**config.mk**
```make
export PLATFORM = asap7
export DESIGN_NAME = qspi_line_reader
export DESIGN_NICKNAME = d
export VERILOG_FILES = /design/src/rtl/qspi_line_reader.sv
export SDC_FILE = /design/constraint.sdc
export NUM_CORES = 1
export LEC_CHECK = 0
export CAP_MARGIN = 20
export CORE_MARGIN = 1
export CORE_UTILIZATION = 60
export CORNER = TC
export DETAILED_ROUTE_END_ITERATION = 10
export DONT_BUFFER_PORTS = 1
export GPL_TIMING_DRIVEN = 1
export MAX_ROUTING_LAYER = M5
export PLACE_DENSITY = 0.88
export REMOVE_ABC_BUFFERS = 1
export SYNTH_ARGS = -nofsm -noshare
export SYNTH_HDL_FRONTEND = slang
export SYNTH_SLANG_ARGS = --single-unit
```
**constraint.sdc**
```tcl
# times in ps, capacitances in fF
create_clock -name clk -period 440 [get_ports clk]
set_clock_uncertainty 20 [all_clocks]
set_input_delay 88 -clock clk [delete_from_list [all_inputs] [get_ports clk]]
set_output_delay 88 -clock clk [all_outputs]
set_load 2 [all_outputs]
```
**src/rtl/qspi_line_reader.sv**
```systemverilog
// qspi_line_reader: quad I/O (EBh) XIP cache-line fetcher with continuous-read mode
module qspi_line_reader #(
   parameter int LINE_SIZE    = 16,
   parameter int CLK_DIV      = 1,
   parameter int DUMMY_CYCLES = 4,
   parameter int CSH_CYCLES   = 2
) (
   input  logic                   clk,
   input  logic                   rst_n,
   input  logic                   req,
   output logic                   ready,
   input  logic [23:0]            addr,
   input  logic                   cont_dis,
   output logic                   done,
   output logic [LINE_SIZE*8-1:0] line,
   output logic                   sck,
   output logic                   ce_n,
   input  logic [3:0]             din,
   output logic [3:0]             dout,
   output logic                   douten
);
   localparam int LW = LINE_SIZE*8;
   localparam int CW = 16;
   localparam int DW = $clog2(CLK_DIV+1);
   localparam logic [7:0] CMD_EB = 8'hEB;
   typedef enum logic [2:0] {IDLE, CMD, ADDR, MODE, DUMMY, DATA, CSH} state_t;
   state_t state_q, state_d, after;
   logic [CW-1:0] cnt_q, cnt_d, len;
   logic [DW-1:0] div_q, div_d;
   logic [23:0] a_q, a_d;
   logic [LW-1:0] sh_q, sh_d, line_q, line_d, swp;
   logic cdis_q, cdis_d, cont_q, cont_d, sck_q, sck_d, ce_n_q, ce_n_d, done_q, done_d;
   logic active, tick, fin;
   for (genvar g = 0; g < LINE_SIZE; g++) begin : g_swp
      assign swp[8*g +: 8] = {sh_q[8*g +: 4], sh_q[8*g+4 +: 4]};
   end
   // SCK half-period pacing, phase sequencing, pad drive and line capture
   always_comb begin
      state_d = state_q;
      cnt_d   = cnt_q;
      div_d   = div_q;
      a_d     = a_q;
      cdis_d  = cdis_q;
      cont_d  = cont_q;
      sh_d    = sh_q;
      line_d  = line_q;
      sck_d   = sck_q;
      ce_n_d  = ce_n_q;
      done_d  = 1'b0;
      active  = state_q inside {CMD, ADDR, MODE, DUMMY, DATA};
      tick    = active && div_q == DW'(CLK_DIV-1);
      len     = state_q == CMD ? CW'(8) : state_q == ADDR ? CW'(6) : state_q == MODE ? CW'(2) :
                state_q == DUMMY ? CW'(DUMMY_CYCLES) : CW'(2*LINE_SIZE);
      after   = state_q == CMD ? ADDR : state_q == ADDR ? MODE :
                (state_q == MODE && DUMMY_CYCLES > 0) ? DUMMY : DATA;
      fin     = state_q == DATA && cnt_q == len;
      ready   = state_q == IDLE;
      douten  = state_q inside {CMD, ADDR, MODE};
      dout    = state_q == CMD  ? {3'b000, CMD_EB[~cnt_q[2:0]]} :
                state_q == ADDR ? 4'(a_q >> (5'd20 - {cnt_q[2:0], 2'b00})) :
                state_q == MODE ? (cdis_q ? 4'hF : cnt_q[0] ? 4'h5 : 4'hA) : 4'h0;
      if (active) div_d = tick ? '0 : div_q + DW'(1);
      if (state_q == IDLE && req) begin
         state_d = cont_q ? ADDR : CMD;
         a_d     = addr & ~24'(LINE_SIZE-1);
         cdis_d  = cont_dis;
         ce_n_d  = 1'b0;
         cnt_d   = '0;
         div_d   = '0;
      end else if (state_q == CSH) begin
         cnt_d = cnt_q + CW'(1);
         if (cnt_q == CW'(CSH_CYCLES-1)) state_d = IDLE;
      end else if (tick && fin) begin
         state_d = CSH;
         cnt_d   = '0;
         ce_n_d  = 1'b1;
         done_d  = 1'b1;
         line_d  = swp;
         cont_d  = ~cdis_q;
      end else if (tick && !sck_q) begin
         sck_d = 1'b1;
         if (state_q == DATA) sh_d = {din, sh_q[LW-1:4]};
      end else if (tick) begin
         sck_d = 1'b0;
         if (state_q != DATA && cnt_q == len - CW'(1)) begin
            state_d = after;
            cnt_d   = '0;
         end else cnt_d = cnt_q + CW'(1);
      end
   end
   // state register with asynchronous reset; reset drops continuous mode so the next read sends EBh
   always_ff @(posedge clk or negedge rst_n)
      if (!rst_n) begin
         state_q <= IDLE;
         cnt_q   <= '0;
         div_q   <= '0;
         a_q     <= '0;
         cdis_q  <= 1'b0;
         cont_q  <= 1'b0;
         sh_q    <= '0;
         line_q  <= '0;
         sck_q   <= 1'b0;
         ce_n_q  <= 1'b1;
         done_q  <= 1'b0;
      end else begin
         state_q <= state_d;
         cnt_q   <= cnt_d;
         div_q   <= div_d;
         a_q     <= a_d;
         cdis_q  <= cdis_d;
         cont_q  <= cont_d;
         sh_q    <= sh_d;
         line_q  <= line_d;
         sck_q   <= sck_d;
         ce_n_q  <= ce_n_d;
         done_q  <= done_d;
      end
   assign sck  = sck_q;
   assign ce_n = ce_n_q;
   assign done = done_q;
   assign line = line_q;
endmodule

```
==> metrics, run 1 <==
ys flop type DFFASRHQNx1; asr flop ratio synth 1.00; DP Wirelength 2430 um; area of the mapped netlist 207 um^2; Avg Vias per Cell 6.96; vias in the first global route 11.7k; Hold Path Class primary input to flop; Yosys warnings 1; Diodes inserted 0; die width 20.6 um; synthesized instance count 1267; Rel. slew slack 0.0301; first-pass GRT wire length 5960 um; CP Class flop to output pin; sequential cell fraction of total power 0.432; Tot Pwr 0.00129 W; launching point of the worst reg2reg path cnt_q[1]; RSZ-0062 raised after global routing true; DR DRC count 0; minimum clock period 459 ps; Final Hold Fails 0; synthesis-stage register bit count 301; Critical Path Most Common Cell OA211x2; crit-path max FO 6; CP cell instances BUFx6f -> NAND2x1 -> OA211x2 -> INVx1 -> OA211x2 -> AOI21x1 -> AO21x1 -> AO32x1; clock latency on the worst-skew pair 97 ps; final setup margin -19.4 ps; CP Data Required Time 332 ps; worst vdd ir 2.06 mV; internal power 0.000939 W; failing checks negative setup slack; top cells by area, synth DFFASRHQNx1 55%, AOI21x1 7.6%, OA21x2 6.6%; Psw 0.000352 W; Cell variety after synth 42; Worst Setup SP cnt_q[1]; hold_sp addr[12]; LEAKAGE 187 nW; clock sink count 301; wire per inst 2.05 um; Overflow after GRT 0; largest net degree at the start of global routing 302; max cap viols 0; DR vias 12.5k; Finish-stage setup viols 3; Arr. time, crit path 351 ps; clk buf depth 3; Sw Ratio 0.273; Synth top area share 0.552; final non-filler cell total 1797; CP peak stage delay 69 ps; Synth Area per Inst 0.163 um^2; Final Core Density 0.692; fmax 2180 MHz; Synth area leader DFFASRHQNx1; endpoint type of the worst setup path output pin; share of the yosys chip area belonging to registers 0.552; measured slew at the worst slew-check pin 310 ps; design area 235 um^2; post-route antenna net violation count 0; H-tree lvl count 2; Worst Setup Start Kind flop; IO Port Bufs 0; CTS tree done; crit share post-route 1.04; Final #Nets 1665; Initial DRC Count 299; placed insts 1667; Placer Congestion 0.612; crit path max-delay cell type DFFASRHQNx1; status complete, but fails checks; die area 422 um^2; total track usage 0.137; Die Span Y 20.6 um; clock-pin slew on the worst setup and hold paths 15 ps; effective utilization at floorplan 0.607; fraction of layout cells with a size suffix above 1 0.295; power per cell area 5490 nW/um^2; Post-DP Area 220 um^2; Core Area 340 um^2; filler instances 1458; number of buffers created by CTS 37; synthesis-to-layout area growth 13.9%; count of pins over their slew limit 0; row count 68; drt pass-1 iters 4; clock power share 0.510; I/O pins 169; combinational share of power 0.058; final WL 3690 um; Root Driver BUFx4
final timing paths:
kind | to | slack, ps | cells past startpoint
setup / recovery | dout[2] | -19 | 8
hold / removal | a_q[12] | 6 | 3
setup reg to reg | sh_q[125] | 12 | 10
hold reg to reg | sh_q[0] | 39 | 1
max in group asynchronous | line[53] | 96 | 4
min in group asynchronous | done | 9 | 2
power groups by stage:
stage / sequential (W) / clock [W] / combinational, W
final: 0.000558 / 0.000658 / 0.0000754
after global routing: 0.000558 / 0.000688 / 0.0000806
after CTS: 0.000558 / 0.000662 / 0.0000558
after detailed placement: 0.000570 / 0 / 0.0000510
after global placement: 0.000569 / 0 / 0.0000501
after floorplan: 0.000567 / 0 / 0.0000494
final cells by class:
class	count	area, um^2	share of cell area
clock buffer	62	8.78	0.0373
clock inverter	5	0.452	0.00192
inverter	150	6.65	0.0282
multi-input combinational	737	77.9	0.331
sequential	301	114	0.485
tap	136	3.97	0.0168
tie	301	13.2	0.0559
timing repair buffer	105	10.4	0.0442
placed cells by master (no fill, tap or decap), types with 4 or more instances in the layout:
cell and n:
DFFASRHQNx1 301, TIEHIx1 301, INVx1 146, NAND2x1 142, AOI21x1 135, OA21x2 134, AND2x4 80, BUFx2 70
AND2x2 67, AO21x1 47, BUFx8 39, BUFx3 32, NOR2x1 30, AND3x1 23, BUFx6f 16, AND4x1 14
OA211x2 13, OR3x1 11, OR4x1 5, BUFx4 5, AND5x1 4, OR2x2 4
cells by family (layout without fill, tap and decap cells):
kind of cell,after synthesis,after routing,synth area share
AO/OA/AOI/OAI,340,340,0.177
buffers and inverters,228,322,0.0705
XOR/XNOR,7,7,0.00551
AND/OR/NAND/NOR,390,390,0.194
flip-flops,301,301,0.552
other,1,301,0.000212
repair_timing:
item / in CTS / in global routing
hold endpoints to repair: 327 / 68
pin swaps: 5 / 6
cloned: 1 / 0
endpoints found under the setup margin: 4 / 13
gates resized for setup: 1 / 4
hold buffers: 47 / 5
setup buffers: 7 / 1
per-stage QoR:
step	setup TNS [ps]	worst slack (ps)	hold WS [ps]
after floorplan	-74319	-550	38.2
after global placement	0	28.5	39.8
after detailed placement	0	25.3	40.3
after CTS	-49.2	-20.4	-48.6
after global routing	-96.3	-36.9	0.0872
final	-46.3	-19.4	5.74
sequential cells by signal, summed over array words and instances (netlist names), 3 cells and up:
signal	cells
a_q	20
cnt_q	16
sh_q	128
line	128
state_q	3
cell usage after synthesis (all sizes together), types with 4 or more instances:
cell type / number
DFFASRHQN: 301
INV: 150
AND2: 147
NAND2: 143
AOI21: 135
OA21: 134
BUF: 78
AO21: 47
NOR2: 30
AND3: 24
AND4: 16
OA211: 13
OR3: 12
AND5: 5
OR4: 5
OR2: 4
XNOR2: 4
layer usage:
layer | vias to the layer above | track usage | wire length [um]
M1 | 4490 | - | -
M2 | 7026 | 0.238 | 1230
M3 | 842 | 0.220 | 1890
M4 | 156 | 0.0367 | 452
M5 | 0 | 0.0223 | 123
M6 | 0 | - | 0
M7 | - | - | 0
worst max-delay path, delay by kind of cell (launching register included):
kind / cells / cell delay, ps
and+or+nand+nor: 1 / 11
AOI/OAI and AO/OA: 5 / 138
buffers and inverters: 2 / 36
DFF: 1 / 69
Power figures use the tool's default switching activity.
==> run 2: changes to the inputs <==
Settings changed: CAP_MARGIN 20 to default.
Clock period 440 ps to 550 ps, I/O delays scaled along.
==> run 2 against run 1 <==
The run now ends clean. Largest power group unchanged. Die area did not move. Critical path depth fell by 2. Cell count shrank 2.5%. Sequential cell count stayed put. Routed wire length rose by 0.14%. Highest routed layer unchanged. Sequential power shrank 20%. Clock power down 17%. Core utilization down 0.87 points. Critical endpoint unchanged. Largest cell class unchanged. Via count fell by 0.83%.
==> metrics, run 2 (same netlist as run 1, synthesis figures left out) <==
total track usage 0.136 (-0.000919); WL M4 475 um (+5.1%); Diodes inserted 0 (unchanged); DR vias 12.4k (-0.83%); Hold Path Class primary input to flop; Finish-stage setup viols 0 (-3); worst vdd ir 1.85 mV (-10%); I/O pins 169 (unchanged); Initial DRC Count 350 (+17%); clock-pin slew on the worst setup and hold paths 15 ps (about the same); post-route antenna net violation count 0 (unchanged); Final #Nets 1624 (-2.5%); largest net degree at the start of global routing 301 (-0.33%); Root Driver BUFx4; Core Area 340 um^2 (unchanged); DR WL M3 1880 um (-0.53%); Arr. time, crit path 389 ps (+38 ps); M2 Wirelength 1210 um (-1.2%); number of buffers created by CTS 37 (unchanged); H-tree lvl count 2 (unchanged); status finished, final reports clean; Final Core Density 0.683 (-0.00866); final non-filler cell total 1752 (-2.5%); endpoint type of the worst setup path output pin; highest routed layer M5; drt pass-1 iters 4 (unchanged); vias in the first global route 11.4k (-3.0%); Worst Setup Start Kind flop; Tot Pwr 0.00105 W (-18%); DR DRC count 0 (unchanged); IO Port Bufs 0 (unchanged); max cap viols 0 (unchanged); die area 422 um^2 (unchanged); die width 20.6 um (unchanged); effective utilization at floorplan 0.607 (unchanged); count of pins over their slew limit 0 (unchanged); CP Class flop to output pin; most frequent cells in the layout 301 x DFFASRHQNx1, 301 x TIEHIx1, 147 x INVx1, 142 x NAND2x1, 135 x AOI21x1; CTS tree done; crit share post-route 0.944; design area 232 um^2 (-1.3%); row count 68 (unchanged); final WL 3690 um (+0.14%); Overflow after GRT 0 (unchanged); placed insts 1649 (-1.1%); Final Hold Fails 0 (unchanged); wire per inst 2.11 um (+2.7%); Rel. slew slack 0.163 (+0.133); Post-DP Area 219 um^2 (-0.77%); Placer Congestion 0.596 (-2.5%); Avg Vias per Cell 7.08 (+1.7%); Die Span Y 20.6 um (unchanged); clock latency on the worst-skew pair 100 ps (+3 ps); CP Data Required Time 420 ps (+88 ps); DP Wirelength 2430 um (about the same); measured slew at the worst slew-check pin 268 ps (-42.4 ps); synthesis-to-layout area growth 12.5%; first-pass GRT wire length 5840 um (-2.1%); RSZ-0062 raised after global routing false; minimum clock period 519 ps; clock sink count 301 (unchanged); crit-path max FO 16 (+10); power per cell area 4530 nW/um^2 (-17%); fmax 1930 MHz; Final TNS setup 0 ps (+46.3 ps); LEAKAGE 180 nW (-3.7%); clk buf depth 3 (unchanged); fraction of layout cells with a size suffix above 1 0.275 (-0.0203)
==> run 2: worst max-delay path: stages, from the launching register on <==
cell and delay [ps]:
DFFASRHQNx1 107, OA211x2 71, INVx1 11, OA211x2 28, AOI21x1 10, AO21x1 23
AO32x1 39
==> run 2: final timing paths <==
| check | from | to | slack [ps] | cells after the start |
|---|---|---|---|---|
| max reg2reg | state_q[1] | line[69] | 50 | 7 |
| min | req | cdis_q | 6 | 2 |
| max in group asynchronous | rst_n | line[24] | 301 | 4 |
| min reg2reg | sh_q[3] | sh_q[3] | 39 | 1 |
| min in group asynchronous | rst_n | ce_n | 11 | 3 |
| max | cnt_q[0] | dout[2] | 31 | 6 |
==> run 2: stage by stage <==
step | hold WS [ps] | setup slack [ps]
final | 6.32 | 30.7
after floorplan | 38.2 | -440
after global placement | 39.8 | 94.6
after global routing | 0.108 | 12.9
after detailed placement | 40.2 | 83.7
after CTS | 2.16 | 6.28
==> run 2: power breakdown <==
group	switching, W	internal, W	leakage [nW]
Clock	0.000227	0.000320	12.7
Sequential	0.0000143	0.000432	48.1
Combinational	0.0000373	0.0000239	120
Total	0.000278	0.000775	180
==> run 2: routing by layer <==
layer | up-vias | GRT usage
M7 | - | -
M2 | 6980 | 0.233
M4 | 153 | 0.0395
M5 | 0 | 0.0273
M3 | 872 | 0.215
M6 | 0 | -
M1 | 4405 | -
==> run 2: timing repair <==
item / CTS / global route
hold buffers: 26 / 7
setup buffers: 0 / 4
hold endpoints to repair: 322 / 11
endpoints found under the setup margin: 0 / 3
==> run 2: area by class of cell <==
class | count | area, um^2
Clock buffer | 61 | 9.33
Clock inverter | 2 | 0.190
Fill cell | 1499 | 108
Inverter | 150 | 6.63
Multi-Input combinational cell | 737 | 77.9
Sequential cell | 301 | 114
Tap cell | 136 | 3.97
Tie cell | 301 | 13.2
Timing Repair Buffer | 64 | 7.17
==> run 3: changes to the inputs <==
Settings changed: ABC_AREA from default to 1, CORE_MARGIN 1 to default, CORE_UTILIZATION 60 to 42, PLACE_DENSITY 0.88 to 0.69.
==> run 3 against run 2 <==
Via count shrank 2.3%. Clock power fell by 12%. Critical path depth is 6 higher. Largest power group unchanged. The run now ends with negative hold slack unresolved. Synthesized cell count rose by 13%. Combinational power is 46% lower. Register-to-register slack got worse by 27 ps. Sequential share of layout area up 0.21 points.
==> metrics, run 3 <==
clock-pin slew on the worst setup and hold paths 18 ps (+3 ps); fmax 1900 MHz (-1.4%); filler instances 2426 (+62%); H-tree lvl count 1 (-1); Synth Area per Inst 0.145 um^2 (-11%); final WL 3440 um (-7.0%); failing checks negative hold slack; power per cell area 3830 nW/um^2 (-15%); synthesis-stage register bit count 301 (unchanged); synthesized instance count 1437 (+13%); clk buf depth 3 (unchanged); CP Data Required Time 607 ps (+187 ps); worst vdd ir 2.28 mV (+23%); Worst Setup Start Kind flop; clock latency on the worst-skew pair 88 ps (-12 ps); LEAKAGE 168 nW (-6.8%); die width 24.2 um (+18%); fraction of layout cells with a size suffix above 1 0.0722 (-0.203); cell family with most CP delay simple AND/OR/NAND/NOR gates; CP cell instances INVx4 -> NAND3x2 -> NAND3x1 -> NOR2x2 -> NOR2x2 -> NAND2x2 -> NOR2x2 -> OR3x1 -> BUFx6f -> BUFx6f -> NAND2x1 -> OAI21x1; ys flop type DFFASRHQNx1; Cell variety after synth 33 (-21%); largest net degree at the start of global routing 167 (-45%); max cap viols 0 (unchanged); CP peak stage delay 90 ps (-16 ps); Rel. slew slack 0.143 (-0.0193); Yosys warnings 1 (unchanged); Root Driver BUFx8; Fin Hold WS -0.356 ps (-6.68 ps); Overflow after GRT 0 (unchanged); top cells by area, synth DFFASRHQNx1 55%, NOR2x1 7.9%, OAI21x1 7.9%; Core Area 491 um^2 (+44%); crit share post-route 0.957 (+0.0131); endpoint type of the worst setup path flop; worst path buffer plus inverter count 3 (+2); Synth top area share 0.549 (-0.00353); minimum clock period 527 ps (+7.23 ps); Final #Nets 1767 (+8.8%); measured slew at the worst slew-check pin 274 ps (+6.18 ps); DR DRC count 0 (unchanged); RSZ-0062 raised after global routing false; most frequent cells in the layout 301 x DFFASRHQNx1, 301 x TIEHIx1, 287 x INVx1, 187 x NOR2x1, 185 x AO21x1; final setup margin 23.5 ps (-7.23 ps); asr flop ratio synth 1.00 (unchanged); Placer Congestion 0.604 (+1.3%); DP Wirelength 2250 um (-7.5%); post-place setup slack 48.9 ps (-34.8 ps); Arr. time, crit path 583 ps (+194 ps); effective utilization at floorplan 0.423 (-0.184); Avg Vias per Cell 6.35 (-10%); Hold Path Class primary input to asynchronous set/reset pin; CP Class flop to flop; count of pins over their slew limit 0 (unchanged); die area 588 um^2 (+39%); synthesis-to-layout area growth 11.3%; drt pass-1 iters 4 (unchanged); Multi-input gate area 74.1 um^2 (-4.8%); Post-DP Area 222 um^2 (+1.3%); Synth area leader DFFASRHQNx1; first-pass GRT wire length 5570 um (-4.5%); Critical Path Most Common Cell NOR2x2; Final Hold Fails 1 (+1); CTS tree done; Setup Buffers After CTS 0 (unchanged); wire per inst 1.80 um (-15%); register area 114 um^2 (unchanged); total track usage 0.0915 (-0.0448); Finish-stage setup viols 0 (unchanged); count leader, synth DFFASRHQNx1; row count 82 (+21%); design area 231 um^2 (-0.43%); crit-path max FO 41 (+25); status complete, but fails checks; synth cell count leaders 301 x DFFASRHQNx1, 287 x INVx1, 187 x NOR2x1; I/O pins 169 (unchanged); number of buffers created by CTS 18 (-51%); Initial DRC Count 268 (-23%); Diodes inserted 0 (unchanged); crit path max-delay cell type DFFASRHQNx1; area of the mapped netlist 208 um^2 (+0.64%); share of the yosys chip area belonging to registers 0.549 (-0.00353); Die Span Y 24.2 um (+18%); IO Port Bufs 0 (unchanged); vias in the first global route 11.1k (-2.5%); DR vias 12.1k (-2.3%); clock sink count 301 (unchanged); post-route antenna net violation count 0 (unchanged)
run 3: cell count changes in the layout (fill, tap and decap cells not counted), sizes merged, moves of 24 or more:
cell   change
BUF       -49
AOI21    -126
NOR2     +161
NAND2     +24
OA21     -127
OAI21    +137
AND2     -136
INV      +146
AO21     +138
run 3: cell families (layout without fill, tap and decap cells):
kind of cell | after synthesis | count (layout) | share of synthesized area
AOI/OAI and AO/OA | 348 | 348 | 0.170
xor gates and xnor gates | 6 | 6 | 0.00463
buffers and inverters | 366 | 375 | 0.0945
DFF | 301 | 301 | 0.549
other | 1 | 301 | 0.000210
and+or+nand+nor | 415 | 415 | 0.182
run 3: final timing paths:
kind	from	to	slack, ps	cells past startpoint
worst max register to register	state_q[1]	sh_q[117]	23	12
max in group asynchronous	rst_n	line[94]	395	1
worst max-delay path	state_q[1]	sh_q[117]	23	12
worst min register to register	sh_q[51]	sh_q[47]	29	1
min in group clk	cont_dis	cdis_q	6	1
worst min-delay path	rst_n	cnt_q[8]	-0.4	1
run 3: power breakdown:
group | leakage (nW) | internal, W | switching (W)
logic | 113 | 0.00000408 | 0.0000290
clock network | 10.7 | 0.000254 | 0.000227
registers | 44.5 | 0.000372 | 0.000000600
run 3: final cells by class:
class | instances | area share
Inverter | 292 | 0.0557
Multi-Input combinational cell | 769 | 0.320
Tap cell | 164 | 0.0207
Tie cell | 301 | 0.0569
Timing Repair Buffer | 52 | 0.0221
Sequential cell | 301 | 0.493
Clock buffer | 24 | 0.0282
Clock inverter | 7 | 0.00328
run 3: through the flow:
step	total power, W	setup TNS, ps	std cells	util
floorplan	0.000397	-203664	1663	-
global placement	0.000397	0	1850	0.451
detailed placement	0.000397	0	1850	0.451
CTS	0.000887	0	1891	0.467
global route	0.000917	0	1910	0.471
finish	0.000887	0	1910	0.471
run 3: metal layers:
| layer | wire length (um) | GRT usage |
|---|---|---|
| M2 | 1410 | 0.178 |
| M3 | 1620 | 0.131 |
| M4 | 291 | 0.0213 |
| M5 | 112 | 0.0167 |
| M6 | 0 | - |
| M7 | 0 | - |
run 3: what timing repair did:
action                                 CTS  global route
setup endpoints to repair                0             0
endpoints found under the hold margin  170            30
hold buffers                            10            18
